`config.mk`:
```
export PLATFORM = asap7
export DESIGN_NAME = mem_access_unit
export DESIGN_NICKNAME = d
export VERILOG_FILES = /design/src/rtl/mem_pkg.sv /design/src/rtl/mem_lane_align.sv /design/src/rtl/mem_access_unit.sv
export SDC_FILE = /design/constraint.sdc
export NUM_CORES = 1
export LEC_CHECK = 0
export ABC_AREA = 1
export BUFFER_PORTS_ARGS = -buffer_cell BUFx2_ASAP7_75t_R
export CORE_MARGIN = 1.2
export CORE_UTILIZATION = 30
export CORNER = BC
export DETAILED_ROUTE_END_ITERATION = 6
export PLACE_DENSITY = 0.58
export SETUP_SLACK_MARGIN = 40.0
export SYNTH_ARGS = -nofsm -noshare
export SYNTH_HDL_FRONTEND = slang
export SYNTH_SLANG_ARGS = --single-unit
```
`constraint.sdc`:
```
# times in ps, capacitances in fF
create_clock -name clk -period 1460 [get_ports clk]
set_clock_uncertainty 15 [all_clocks]
set_input_delay 365 -clock clk [delete_from_list [all_inputs] [get_ports clk]]
set_output_delay 365 -clock clk [all_outputs]
set_load 3 [all_outputs]
```
`src/rtl/mem_pkg.sv`:
```
// Shared definitions for the MEM-stage data-memory access unit.
package mem_pkg;

  localparam logic [2:0] F3_B  = 3'b000;
  localparam logic [2:0] F3_H  = 3'b001;
  localparam logic [2:0] F3_W  = 3'b010;
  localparam logic [2:0] F3_BU = 3'b100;
  localparam logic [2:0] F3_HU = 3'b101;

  localparam int STRB_W = 4;

  typedef enum logic [1:0] {
    IDLE = 2'd0,
    REQ  = 2'd1,
    DONE = 2'd2
  } state_e;

  // An access is rejected without touching the bus if its width/sign code is
  // unknown, is a load-only code used for a store, is misaligned for its size,
  // or asks for a load and a store at once.
  function automatic logic access_fault(input logic       we,
                                        input logic       re,
                                        input logic [2:0] op,
                                        input logic [1:0] addr_lo);
    logic f;
    f = we & re;
    case (op)
      F3_B:    f = f;
      F3_BU:   f = f | we;
      F3_H:    f = f | addr_lo[0];
      F3_HU:   f = f | addr_lo[0] | we;
      F3_W:    f = f | (addr_lo != 2'b00);
      default: f = 1'b1;
    endcase
    return f;
  endfunction

endpackage

```
`src/rtl/mem_lane_align.sv`:
```
// Byte-lane formatting: store replication / strobes and load shift / extend.
import mem_pkg::*;

module mem_lane_align (
  input  logic [2:0]        op,
  input  logic [1:0]        addr_lo,
  input  logic [31:0]       st_data,
  input  logic [31:0]       ld_rdata,
  output logic [31:0]       st_wdata,
  output logic [STRB_W-1:0] st_wstrb,
  output logic [31:0]       ld_data
);

  logic [31:0] ld_shift;

  assign ld_shift = ld_rdata >> {addr_lo, 3'b000};

  // Replicate store data across every lane it could land in; strobes pick the lane.
  always_comb begin
    st_wdata = st_data;
    st_wstrb = 4'b1111;
    case (op[1:0])
      2'b00: begin
        st_wdata = {4{st_data[7:0]}};
        st_wstrb = 4'b0001 << addr_lo;
      end
      2'b01: begin
        st_wdata = {2{st_data[15:0]}};
        st_wstrb = 4'b0011 << {addr_lo[1], 1'b0};
      end
      default: ;
    endcase
  end

  // Bring the addressed lane down to bit 0 and extend to the full word.
  always_comb begin
    case (op)
      F3_B:    ld_data = {{24{ld_shift[7]}}, ld_shift[7:0]};
      F3_BU:   ld_data = {24'h000000, ld_shift[7:0]};
      F3_H:    ld_data = {{16{ld_shift[15]}}, ld_shift[15:0]};
      F3_HU:   ld_data = {16'h0000, ld_shift[15:0]};
      default: ld_data = ld_shift;
    endcase
  end

endmodule

```
`src/rtl/mem_access_unit.sv`:
```
// MEM-stage data-memory responder: one outstanding req/ack access at a time.
//
//   state | meaning
//   IDLE  | waiting for an access from EX/MEM; faults are flagged here
//   REQ   | dbus_req held with captured address/data until ack or timeout
//   DONE  | pipeline released; load_valid or timeout error pulses
import mem_pkg::*;

module mem_access_unit #(
  parameter int DATA_WIDTH     = 32,
  parameter int ADDR_WIDTH     = 32,
  parameter int TIMEOUT_CYCLES = 255
) (
  input  logic                  clk,
  input  logic                  rst,
  input  logic [2:0]            opm,
  input  logic                  mem_wem,
  input  logic                  mem_rem,
  input  logic [ADDR_WIDTH-1:0] alu_resultm,
  input  logic [DATA_WIDTH-1:0] rd2_turem,
  output logic                  dbus_req,
  output logic                  dbus_we,
  output logic [ADDR_WIDTH-1:0] dbus_addr,
  output logic [STRB_W-1:0]     dbus_wstrb,
  output logic [DATA_WIDTH-1:0] dbus_wdata,
  input  logic                  dbus_ack,
  input  logic [DATA_WIDTH-1:0] dbus_rdata,
  output logic                  mem_stall,
  output logic [DATA_WIDTH-1:0] load_data,
  output logic                  load_valid,
  output logic                  mem_err
);

  localparam int              CNT_W    = $clog2(TIMEOUT_CYCLES + 1);
  localparam logic [CNT_W-1:0] CNT_LAST = CNT_W'(TIMEOUT_CYCLES - 1);

  state_e                  state_q, state_d;
  logic                    req_q, req_d;
  logic                    we_q, we_d;
  logic [ADDR_WIDTH-1:0]   addr_q, addr_d;
  logic [1:0]              lo_q, lo_d;
  logic [2:0]              op_q, op_d;
  logic [STRB_W-1:0]       wstrb_q, wstrb_d;
  logic [DATA_WIDTH-1:0]   wdata_q, wdata_d;
  logic [CNT_W-1:0]        cnt_q, cnt_d;
  logic [DATA_WIDTH-1:0]   load_data_q, load_data_d;
  logic                    load_valid_q, load_valid_d;
  logic                    tmo_err_q, tmo_err_d;

  logic                    fault_now;
  logic                    stall_now;
  logic [2:0]              al_op;
  logic [1:0]              al_lo;
  logic [31:0]             al_wdata;
  logic [31:0]             al_ld;
  logic [STRB_W-1:0]       al_wstrb;

  // In IDLE the aligner formats the incoming store; afterwards it decodes the
  // read word using the captured size and offset.
  assign al_op = (state_q == IDLE) ? opm : op_q;
  assign al_lo = (state_q == IDLE) ? alu_resultm[1:0] : lo_q;

  mem_lane_align u_align (
    .op       (al_op),
    .addr_lo  (al_lo),
    .st_data  (rd2_turem),
    .ld_rdata (dbus_rdata),
    .st_wdata (al_wdata),
    .st_wstrb (al_wstrb),
    .ld_data  (al_ld)
  );

  // Next-state and capture logic for the access sequencer.
  always_comb begin
    state_d      = state_q;
    req_d        = req_q;
    we_d         = we_q;
    addr_d       = addr_q;
    lo_d         = lo_q;
    op_d         = op_q;
    wstrb_d      = wstrb_q;
    wdata_d      = wdata_q;
    cnt_d        = cnt_q;
    load_data_d  = load_data_q;
    load_valid_d = 1'b0;
    tmo_err_d    = 1'b0;
    fault_now    = 1'b0;
    stall_now    = 1'b0;
    case (state_q)
      IDLE: begin
        if (mem_wem || mem_rem) begin
          if (access_fault(mem_wem, mem_rem, opm, alu_resultm[1:0])) begin
            fault_now = 1'b1;
          end else begin
            stall_now = 1'b1;
            state_d   = REQ;
            req_d     = 1'b1;
            we_d      = mem_wem;
            addr_d    = {alu_resultm[ADDR_WIDTH-1:2], 2'b00};
            lo_d      = alu_resultm[1:0];
            op_d      = opm;
            wstrb_d   = al_wstrb;
            wdata_d   = DATA_WIDTH'(al_wdata);
            cnt_d     = '0;
          end
        end
      end
      REQ: begin
        stall_now = 1'b1;
        if (dbus_ack) begin
          state_d = DONE;
          req_d   = 1'b0;
          if (!we_q) begin
            load_data_d  = DATA_WIDTH'(al_ld);
            load_valid_d = 1'b1;
          end
        end else if (cnt_q == CNT_LAST) begin
          state_d   = DONE;
          req_d     = 1'b0;
          tmo_err_d = 1'b1;
        end else begin
          cnt_d = cnt_q + CNT_W'(1);
        end
      end
      DONE: begin
        state_d = IDLE;
        cnt_d   = '0;
      end
      default: begin
        state_d = IDLE;
        req_d   = 1'b0;
      end
    endcase
  end

  // State and output registers; reset abandons any request in flight.
  always_ff @(posedge clk or posedge rst) begin
    if (rst) begin
      state_q      <= IDLE;
      req_q        <= 1'b0;
      we_q         <= 1'b0;
      addr_q       <= '0;
      lo_q         <= 2'b00;
      op_q         <= 3'b000;
      wstrb_q      <= '0;
      wdata_q      <= '0;
      cnt_q        <= '0;
      load_data_q  <= '0;
      load_valid_q <= 1'b0;
      tmo_err_q    <= 1'b0;
    end else begin
      state_q      <= state_d;
      req_q        <= req_d;
      we_q         <= we_d;
      addr_q       <= addr_d;
      lo_q         <= lo_d;
      op_q         <= op_d;
      wstrb_q      <= wstrb_d;
      wdata_q      <= wdata_d;
      cnt_q        <= cnt_d;
      load_data_q  <= load_data_d;
      load_valid_q <= load_valid_d;
      tmo_err_q    <= tmo_err_d;
    end
  end

  assign dbus_req   = req_q;
  assign dbus_we    = we_q;
  assign dbus_addr  = addr_q;
  assign dbus_wstrb = wstrb_q;
  assign dbus_wdata = wdata_q;
  assign load_data  = load_data_q;
  assign load_valid = load_valid_q;
  // The IDLE-cycle stall and fault pulse are combinational, so mask them
  // while reset is held to keep every output quiet.
  assign mem_stall  = stall_now & ~rst;
  assign mem_err    = (fault_now & ~rst) | tmo_err_q;

endmodule

```
==> run_results.csv, run 1 <==
group,metric,value,unit
clocking,clk_pin_slew_worst_paths,13,ps
job,cap_violations,0,
power,p_per_area,5210,nW/um2
drt,final_antenna_net_count,0,
timing,slew_headroom,25.1,%
hold_path,hold_start,"dbus_req",
synthesis,netlist-cell-type-count,28,
clocking,cts_buffers,17,
clocking,cts_setup_buffers,0,
finish,area_growth,25.1,%
global_route,grt_pass1_wl,4190,um
drt,vias_per_cell,6.44,
drt,wl_m3,1200,um
global_route,grt_pass1_vias,7537,
timing,tns,0,ps
die,initial_core_util,30.7,%
status,status,"finished, final reports clean",
worst_setup_path,crit_path_end_kind,"output port",
power,leakagePower,0.0606,uW
die,dieWidth,21.1,um
drt,dr_wl_m4,202,um
place,gp_congestion,0.549,
die,die_y,21.1,um
worst_setup_path,worstReg2RegStart,"state_q[0]",
drt,post-route-drc-count,0,
hold_path,holdPathEnd,"dbus_req",
timing,finalMaxSlewViolations,0,
worst_setup_path,critPathMaxStageDelay,88,ps
clocking,cts_tree,"done",
worst_setup_path,reg2reg_to,"load_data[21]",
timing,clock.fmax,989,MHz
worst_setup_path,path_max_fanout,55,
synthesis,ys_ff_latch,117,
timing,final-setup-viol-count,0,
power,ir_drop,1.14,mV
global_route,track_usage,7.37,%
die,pin_count,209,
place,place_hpwl,2040,um
timing,rsz0062_at_grt,"no",
clocking,cts_sinks,117,
worst_setup_path,cp_slowest_cell,"AND2x2",
timing,tightest_slew,240,ps
global_route,overflow,0,
finish,fin_util,38.4,%
synthesis,synthTopCellsByArea,"DFFASRHQNx1, NOR2x1, OAI21x1",
worst_setup_path,crit_chain,"BUFx2 > INVx1 > AO21x1 > NAND2x1 > NOR2x2 > AND2x2 > OA21x2 > BUFx2",
clocking,clk_latency,63,ps
global_route,grt_max_degree,63,
die,coreArea,342,um2
timing,hold_violations,0,
clocking,cts_resized,0,
place,dpl_cell_area,126,um2
timing,final.period_utilization,69.2,%
synthesis,synth_top_area_share,42.2,%
drt,routed_wire_length_per_instance,2.14,um
clocking,hold_buffers,0,
synthesis,post_synth.cell_area_avg,0.128,um2
finish,n_antenna_cell,0,
drt,totalWireLength,2710,um
hold_path,whs_path_depth,1,
hold_path,hold_class,"reg -> reg",
synthesis,synth_top_area_cell,"DFFASRHQNx1",
drt,wl_m2,1090,um
worst_setup_path,cp.arrival,631,ps
timing,period_needed,1011,ps
drt,drtPass1Iterations,4,
worst_setup_path,path_common_cell,"BUFx2",
clocking,h-tree-depth,4,
synthesis,syn_inst,822,
synthesis,ys_warn_count,1,
finish,fin_area,132,um2
place,port_buffers,206,
worst_setup_path,rr_worst_depth,9,
drt,drt_iter0_markers,123,
clocking,cts_max_path_buffers,2,
drt,vias,8155,
synthesis,ys_seq_area_share,42.2,%
synthesis,syn-cell-area,105,um2
clocking,cts_root_buf,"BUFx4",
worst_setup_path,startpoint_type,"input pin",
die,dieArea,446,um2
finish,final_nets,1223,
die,core.rowCount,68,
finish,drive_gt1_share,24.5,%
worst_setup_path,crit_type,"in -> out",
worst_setup_path,required,1080,ps
worst_setup_path,ff2ff_setup_slack,988,ps
## final cells by class
type	instances	area, um2
tap	136	3.97
timing repair buffer	211	15.8
clock buffer	21	4.30
tie	119	5.21
inverter	162	7.26
sequential	117	44.4
multi-input combinational	491	49.2
fill	1768	211
clock inverter	10	1.40
## per-stage QoR
stage          hold WS (ps)  total power [uW]  std cells  setup WS [ps]
3_3_place_gp           23.1               542       1234            440
2_1_floorplan          22.1               458        939            415
4_1_cts                23.8               691       1267            439
3_5_place_dp           23.5               543       1236            439
6_report               24.0               685       1267            449
5_1_grt                24.0               713       1267            435
## worst max-delay path, delay by kind of cell
kind / cells / cell delay [ps]
buffers and inverters: 3 / 47
AOI/OAI and AO/OA: 2 / 53
and+or+nand+nor: 3 / 157
## flip-flops by register name, indices dropped and copies added (netlist names)
signal      count
dbus_req        1
tmo_err_q       1
dbus_wstrb      4
cnt_q           8
dbus_we         1
op_q            3
load_data      32
lo_q            2
dbus_wdata     32
load_valid      1
dbus_addr      30
state_q         2
## per-layer routing
metal  share of wire (%)  vias up  GRT usage [%]
M1                     -     3083              -
M2                    40     4433           16.8
M3                    44      455           13.4
M4                   7.5      184           2.34
M5                   8.1        0           3.90
M6                     0        0              0
M7                     0        -              0
## layout by cell type (no fill, tap or decap), drive strengths merged, types with 3 or more instances in the layout
master       n
INV        170
TIEHI      117
AO21        97
OAI21       78
OAI22        7
BUF        232
DFFASRHQN  117
OA21         9
XOR2         3
AND2         7
NAND2       48
AOI21       56
NOR2       107
AND3        59
AOI22       14
## worst max-delay path by stage
stage	start	to	slack, ps	cells after the start
3_3_place_gp	opm[1]	mem_stall	440	8
2_1_floorplan	rst	mem_stall	415	2
4_1_cts	opm[1]	mem_stall	439	8
3_5_place_dp	opm[1]	mem_stall	439	8
6_report	opm[1]	mem_stall	449	8
5_1_grt	opm[1]	mem_stall	435	8
## kinds of logic after synthesis
| kind of cell | share of synthesized area (%) |
|---|---|
| simple gates | 19.6 |
| compound gates | 26.7 |
| flops | 42.2 |
| xor+xnor | 0.458 |
| buf+inv | 10.9 |
| other cells | 0.0832 |
## cells in the mapped netlist, drive strengths merged
master and n:
DFFASRHQN 117, OA21 9, AO21 97, AND2 7
INV 162, OR2 2, BUF 50, TIEHI 1
XOR2 3, NOR3 1, AOI21 56, TIELO 1
NOR2 107, NAND2 48, AOI22 14, OAI22 7
AND3 59, OAI21 78, AND5 1, NAND3 2
## report_power, final
part           internal [uW]  switching (uW)  total [uW]
Clock                   87.8            59.2         147
Sequential               184            25.9         210
Combinational            128             200         328
(Power assumes the default switching activity.)
==> run 2, diff against run 1 <==
- ABC_AREA: 1 -> 0
- clock period: 1460 -> 1020 ps (I/O delays scaled with it)
==> run 2 against run 1 <==
Compared with the run above: sequential share of layout area grew 3.1 points; final cell count shrank 10%; non-clock buffer count shrank 2; worst hold slack lost 0.49 ps; worst setup slack lost 85 ps; clock power grew 41%; global-route usage grew 0.30 points; count of clock-buffer cells in the layout grew 5; synthesized cell count shrank 17%; die area shrank 9.3%; area after synthesis shrank 10%; critical path type unchanged; critical endpoint unchanged.
==> run_results.csv, run 2 <==
group,metric,value,unit
finish,area_growth,28.0,%
finish,fill_cells,1643,
global_route,track_usage,7.67,%
clocking,cts_root_buf,"BUFx4",
synthesis,ys_ff_latch,117,
hold_path,whs_path_depth,1,
synthesis,synth_top_area_share,47.1,%
finish,n_antenna_cell,0,
clocking,h-tree-depth,4,
clocking,cts_max_path_buffers,2,
global_route,grt_max_degree,81,
worst_setup_path,path_max_fanout,4,
finish,final_cell_mix,"BUFx2, INVx1, DFFASRHQNx1, TIEHIx1, OA21x2",
worst_setup_path,cp.arrival,386,ps
power,p_total,883,uW
synthesis,netlist-cell-type-count,32,
die,initial_core_util,30.4,%
clocking,cts_setup_buffers,0,
clocking,cts_resized,0,
hold_path,holdPathEnd,"load_data[19]",
drt,drt_iter0_markers,175,
synthesis,synth_top_area_cell,"DFFASRHQNx1",
clocking,cts_sinks,117,
synthesis,synth_xor_area_share,0.511,%
timing,period_needed,656,ps
worst_setup_path,worstReg2RegStart,"state_q[1]",
worst_setup_path,ff2ff_setup_slack,645,ps
worst_setup_path,startpoint_type,"input pin",
drt,vias,7495,
drt,post-route-drc-count,0,
synthesis,synth_compound_area_share,24.6,%
synthesis,ys.flop_type,"DFFASRHQNx1",
timing,hold_violations,0,
die,pin_count,209,
timing,final.period_utilization,64.3,%
power,leakagePower,0.0620,uW
power,p_per_area,7330,nW/um2
synthesis,synth_most_common_cell,"INVx1",
timing,tightest_slew,237,ps
timing,finalMaxSlewViolations,0,
hold_path,hold_class,"reg -> reg",
place,gp_congestion,0.570,
drt,vias_per_cell,6.61,
synthesis,syn_inst,686,
finish,drive_gt1_share,44.0,%
timing,rsz0062_at_grt,"no",
finish,final_nets,1095,
synthesis,yosys.area_share.simple,18.6,%
drt,final_antenna_net_count,0,
drt,totalWireLength,2570,um
worst_setup_path,crit_path_end_kind,"output port",
place,dpl_cell_area,115,um2
die,dieArea,404,um2
synthesis,async_flop_share,100,%
timing,clock.fmax,1520,MHz
synthesis,syn-cell-area,94.1,um2
die,die_y,20.1,um
drt,drtPass1Iterations,3,
die,core.rowCount,65,
timing,tns,0,ps
job,cap_violations,0,
synthesis,post_synth.cell_area_avg,0.137,um2
timing,final-setup-viol-count,0,
worst_setup_path,rr_worst_depth,5,
hold_path,hold_start,"load_data[19]",
synthesis,ys_seq_area_share,47.1,%
global_route,overflow,0,
die,dieWidth,20.1,um
clocking,hold_buffers,0,
die,coreArea,310,um2
synthesis,synthAdderAreaFrac,0,%
clocking,clk_pin_slew_worst_paths,11,ps
global_route,grt_pass1_wl,3880,um
power,ir_drop,1.55,mV
clocking,cts_buffers,17,
place,place_hpwl,1900,um
finish,fin_area,120,um2
worst_setup_path,required,750,ps
clocking,cts_tree,"done",
worst_setup_path,crit_type,"in -> out",
synthesis,ys_top_cells_by_count,"INVx1, DFFASRHQNx1, OA21x2",
clocking,clk_latency,62,ps
global_route,grt_pass1_vias,6834,
worst_setup_path,reg2reg_to,"load_data[16]",
timing,slew_headroom,25.9,%
place,port_buffers,206,
synthesis,ys_warn_count,1,
synthesis,synthTopCellsByArea,"DFFASRHQNx1, OA21x2, INVx1",
finish,final_common_cell,"BUFx2",
drt,routed_wire_length_per_instance,2.26,um
status,status,"finished, final reports clean",
synthesis,synth_comb_area_leader,"compound AO/OA/AOI/OAI gates",
[run 2: changes by cell type after synthesis, moves of 12 or more]
cell / previous run / this run
AND2x2: 7 / 35
AND3x1: 59 / 42
AO21x1: 97 / 40
AOI21x1: 56 / 16
INVx1: 157 / 122
NOR2x1: 105 / 3
OA211x2: 0 / 31
OA21x2: 9 / 76
OAI21x1: 78 / 7
OR2x2: 2 / 40
OR3x1: 0 / 12
[run 2: area by class of cell]
type	instances	area (um2)	area share [%]
Timing Repair Buffer	209	15.3	12.7
Clock inverter	6	0.452	0.375
Multi-Input combinational cell	405	41.2	34.2
Tap cell	130	3.79	3.15
Tie cell	119	5.21	4.32
Clock buffer	26	4.81	3.99
Sequential cell	117	44.4	36.8
Inverter	122	5.37	4.45
[run 2: logic make-up (layout without fill, tap and decap cells)]
kind of cell           count (synthesis)  count (layout)
AND/OR/NAND/NOR                      194             194
flip-flops                           117             117
buffers and inverters                162             363
other                                  2             119
XOR/XNOR                               3               3
AO/OA/AOI/OAI                        208             208
[run 2: power breakdown]
part | internal, uW | switching, uW
Sequential | 264 | 35.8
Clock | 132 | 75.5
Combinational | 170 | 206
[run 2: worst max-delay path: stages]
cell and delay, ps:
BUFx2 14, OR4x1 32, AOI21x1 12, AND2x2 22
OA21x2 18, OA21x2 15, BUFx2 17
[run 2: how the worst max path moves through the flow]
| stage | startpoint | to | depth (start not counted) |
|---|---|---|---|
| 2_1_floorplan | rst | mem_stall | 2 |
| 3_3_place_gp | opm[2] | mem_stall | 7 |
| 3_5_place_dp | opm[0] | mem_stall | 7 |
| 4_1_cts | opm[0] | mem_stall | 7 |
| 5_1_grt | opm[0] | mem_stall | 7 |
| 6_report | opm[2] | mem_stall | 7 |
[run 2: layer usage]
layer,track usage [%],wire length (um)
M4,2.37,209
M6,0,0
M7,0,0
M2,17.4,994
M5,3.63,189
M3,14.3,1170
[run 2: through the flow]
step	util [%]	instances	hold slack (ps)	setup slack (ps)
finish	38.9	1134	23.5	364
global route	38.9	1134	24.6	358
CTS	38.9	1134	23.8	364
detailed placement	37.2	1102	23.6	365
global placement	37.2	1102	23.4	365
floorplan	-	803	22.2	195
==> run 3, diff against run 2 <==
- clock period: 1020 -> 660 ps (I/O delays scaled with it)
==> run 3 against run 2 <==
Compared with the run above: combinational power increased by 54%; die area did not move; flip-flop and latch count unchanged; worst hold slack lost 0.070 ps; wire length about the same; design area is 0.28% lower; total power increased by 52%; clock power increased by 44%; first-iteration DRC count grew 22%; sequential power is 54% higher; via count rose by 0.32%.
==> run_results.csv, run 3 (synthesis gave the netlist of run 2 again) <==
group,metric,value,unit
worst_setup_path,ff2ff_setup_slack,285,ps
global_route,grt_pass1_vias,6838,
finish,final_cell_mix,"BUFx2, INVx1, DFFASRHQNx1, TIEHIx1, OA21x2",
worst_setup_path,crit_path_end_kind,"output port",
clocking,h-tree-depth,4,
drt,totalWireLength,2560,um
job,cap_violations,0,
hold_path,whs_path_depth,1,
worst_setup_path,cp.arrival,304,ps
drt,drtPass1Iterations,4,
worst_setup_path,critPathMaxStageDelay,32,ps
timing,rsz0062_at_grt,"no",
worst_setup_path,crit_chain,"BUFx2 > OR4x1 > AOI21x1 > AND2x2 > OA21x2 > OA21x2 > BUFx2",
worst_setup_path,startpoint_type,"input pin",
timing,slew_headroom,41.4,%
timing,fin_ws,176,ps
power,p_total,1340,uW
clocking,cts_root_buf,"BUFx4",
clocking,cts_sinks,117,
finish,final_nets,1096,
timing,tightest_slew,187,ps
timing,finalMaxSlewViolations,0,
finish,fin_util,38.8,%
worst_setup_path,reg2reg_to,"load_data[29]",
hold_path,hold_class,"reg -> reg",
drt,dr_wl_m4,210,um
place,place_hpwl,1890,um
drt,vias_per_cell,6.62,
worst_setup_path,crit_type,"in -> out",
clocking,cts_buffers,17,
drt,vias,7519,
place,port_buffers,206,
power,leakagePower,0.0616,uW
finish,n_antenna_cell,0,
die,die_y,20.1,um
drt,wl_m2,988,um
worst_setup_path,worstReg2RegStart,"state_q[1]",
finish,multiInputGateArea,41.2,um2
timing,hold_violations,0,
finish,seq_area,44.4,um2
status,status,"finished, final reports clean",
finish,area_growth,27.6,%
clocking,hold_buffers,0,
global_route,overflow,0,
finish,drive_gt1_share,44.1,%
clocking,cts_max_path_buffers,2,
die,pin_count,209,
drt,post-route-drc-count,0,
worst_setup_path,crit_family,"simple AND/OR/NAND/NOR gates",
hold_path,hold_start,"load_data[24]",
worst_setup_path,path_max_fanout,5,
finish,fill_cells,1690,
worst_setup_path,path_buf_inv,2,
clocking,clk_latency,63,ps
drt,drt_iter0_markers,214,
timing,final.period_utilization,73.3,%
drt,final_antenna_net_count,0,
power,ir_drop,2.16,mV
timing,final-setup-viol-count,0,
place,gp_congestion,0.570,
worst_setup_path,cp_slowest_cell,"OR4x1",
clocking,cts_setup_buffers,0,
timing,hold_slack,23.4,ps
clocking,cts_resized,0,
timing,period_needed,484,ps
die,initial_core_util,30.4,%
timing,clock.fmax,2070,MHz
drt,routed_wire_length_per_instance,2.26,um
global_route,track_usage,7.72,%
die,dieArea,404,um2
timing,tns,0,ps
hold_path,holdPathEnd,"load_data[24]",
global_route,grt_pass1_wl,3860,um
worst_setup_path,required,480,ps
clocking,clk_pin_slew_worst_paths,10,ps
die,dieWidth,20.1,um
place,pre_cts_slack,177,ps
die,coreArea,310,um2
drt,wl_m3,1180,um
die,core.rowCount,65,
clocking,cts_tree,"done",
global_route,grt_max_degree,78,
finish,final_common_cell,"BUFx2",
power,p_per_area,11200,nW/um2
worst_setup_path,rr_worst_depth,6,
-- run 3: cell count changes in the layout (fill, tap and decap cells not counted), sizes merged --
cell and change:
BUF -4, INV +5
-- run 3: worst max path at each step --
stage,slack (ps),depth (start not counted),from,endpoint
floorplan,150,2,rst,mem_stall
global placement,177,7,opm[2],mem_stall
detailed placement,177,7,opm[0],mem_stall
CTS,176,7,opm[0],mem_stall
global route,172,7,opm[0],mem_stall
finish,176,7,opm[2],mem_stall
-- run 3: final cells by class --
class	count	share of cell area, %
timing repair buffer	210	12.8
inverter	122	4.47
sequential	117	36.9
clock inverter	11	0.765
clock buffer	21	3.27
tie	119	4.33
multi-input combinational	405	34.3
tap	130	3.16
-- run 3: layer usage --
metal / vias up / GRT usage (%) / part of all wire, %
M3: 446 / 14.5 / 46
M7: - / 0 / 0
M4: 166 / 3.23 / 8.2
M2: 4146 / 16.8 / 39
M5: 0 / 3.56 / 7.1
M6: 0 / 0 / 0
M1: 2761 / - / -
-- run 3: stage by stage --
| stage | std cells | instance area [um2] |
|---|---|---|
| detailed placement | 1103 | 115 |
| global placement | 1103 | 115 |
| floorplan | 803 | 99.2 |
| global route | 1135 | 120 |
| finish | 1135 | 120 |
| CTS | 1135 | 120 |
-- run 3: power breakdown --
group	leakage, uW	internal, uW	switching [uW]	total (uW)
logic	0.0434	261	317	578
registers	0.0139	409	54.9	463
clock network	0.00434	173	125	298
total	0.0616	842	497	1340
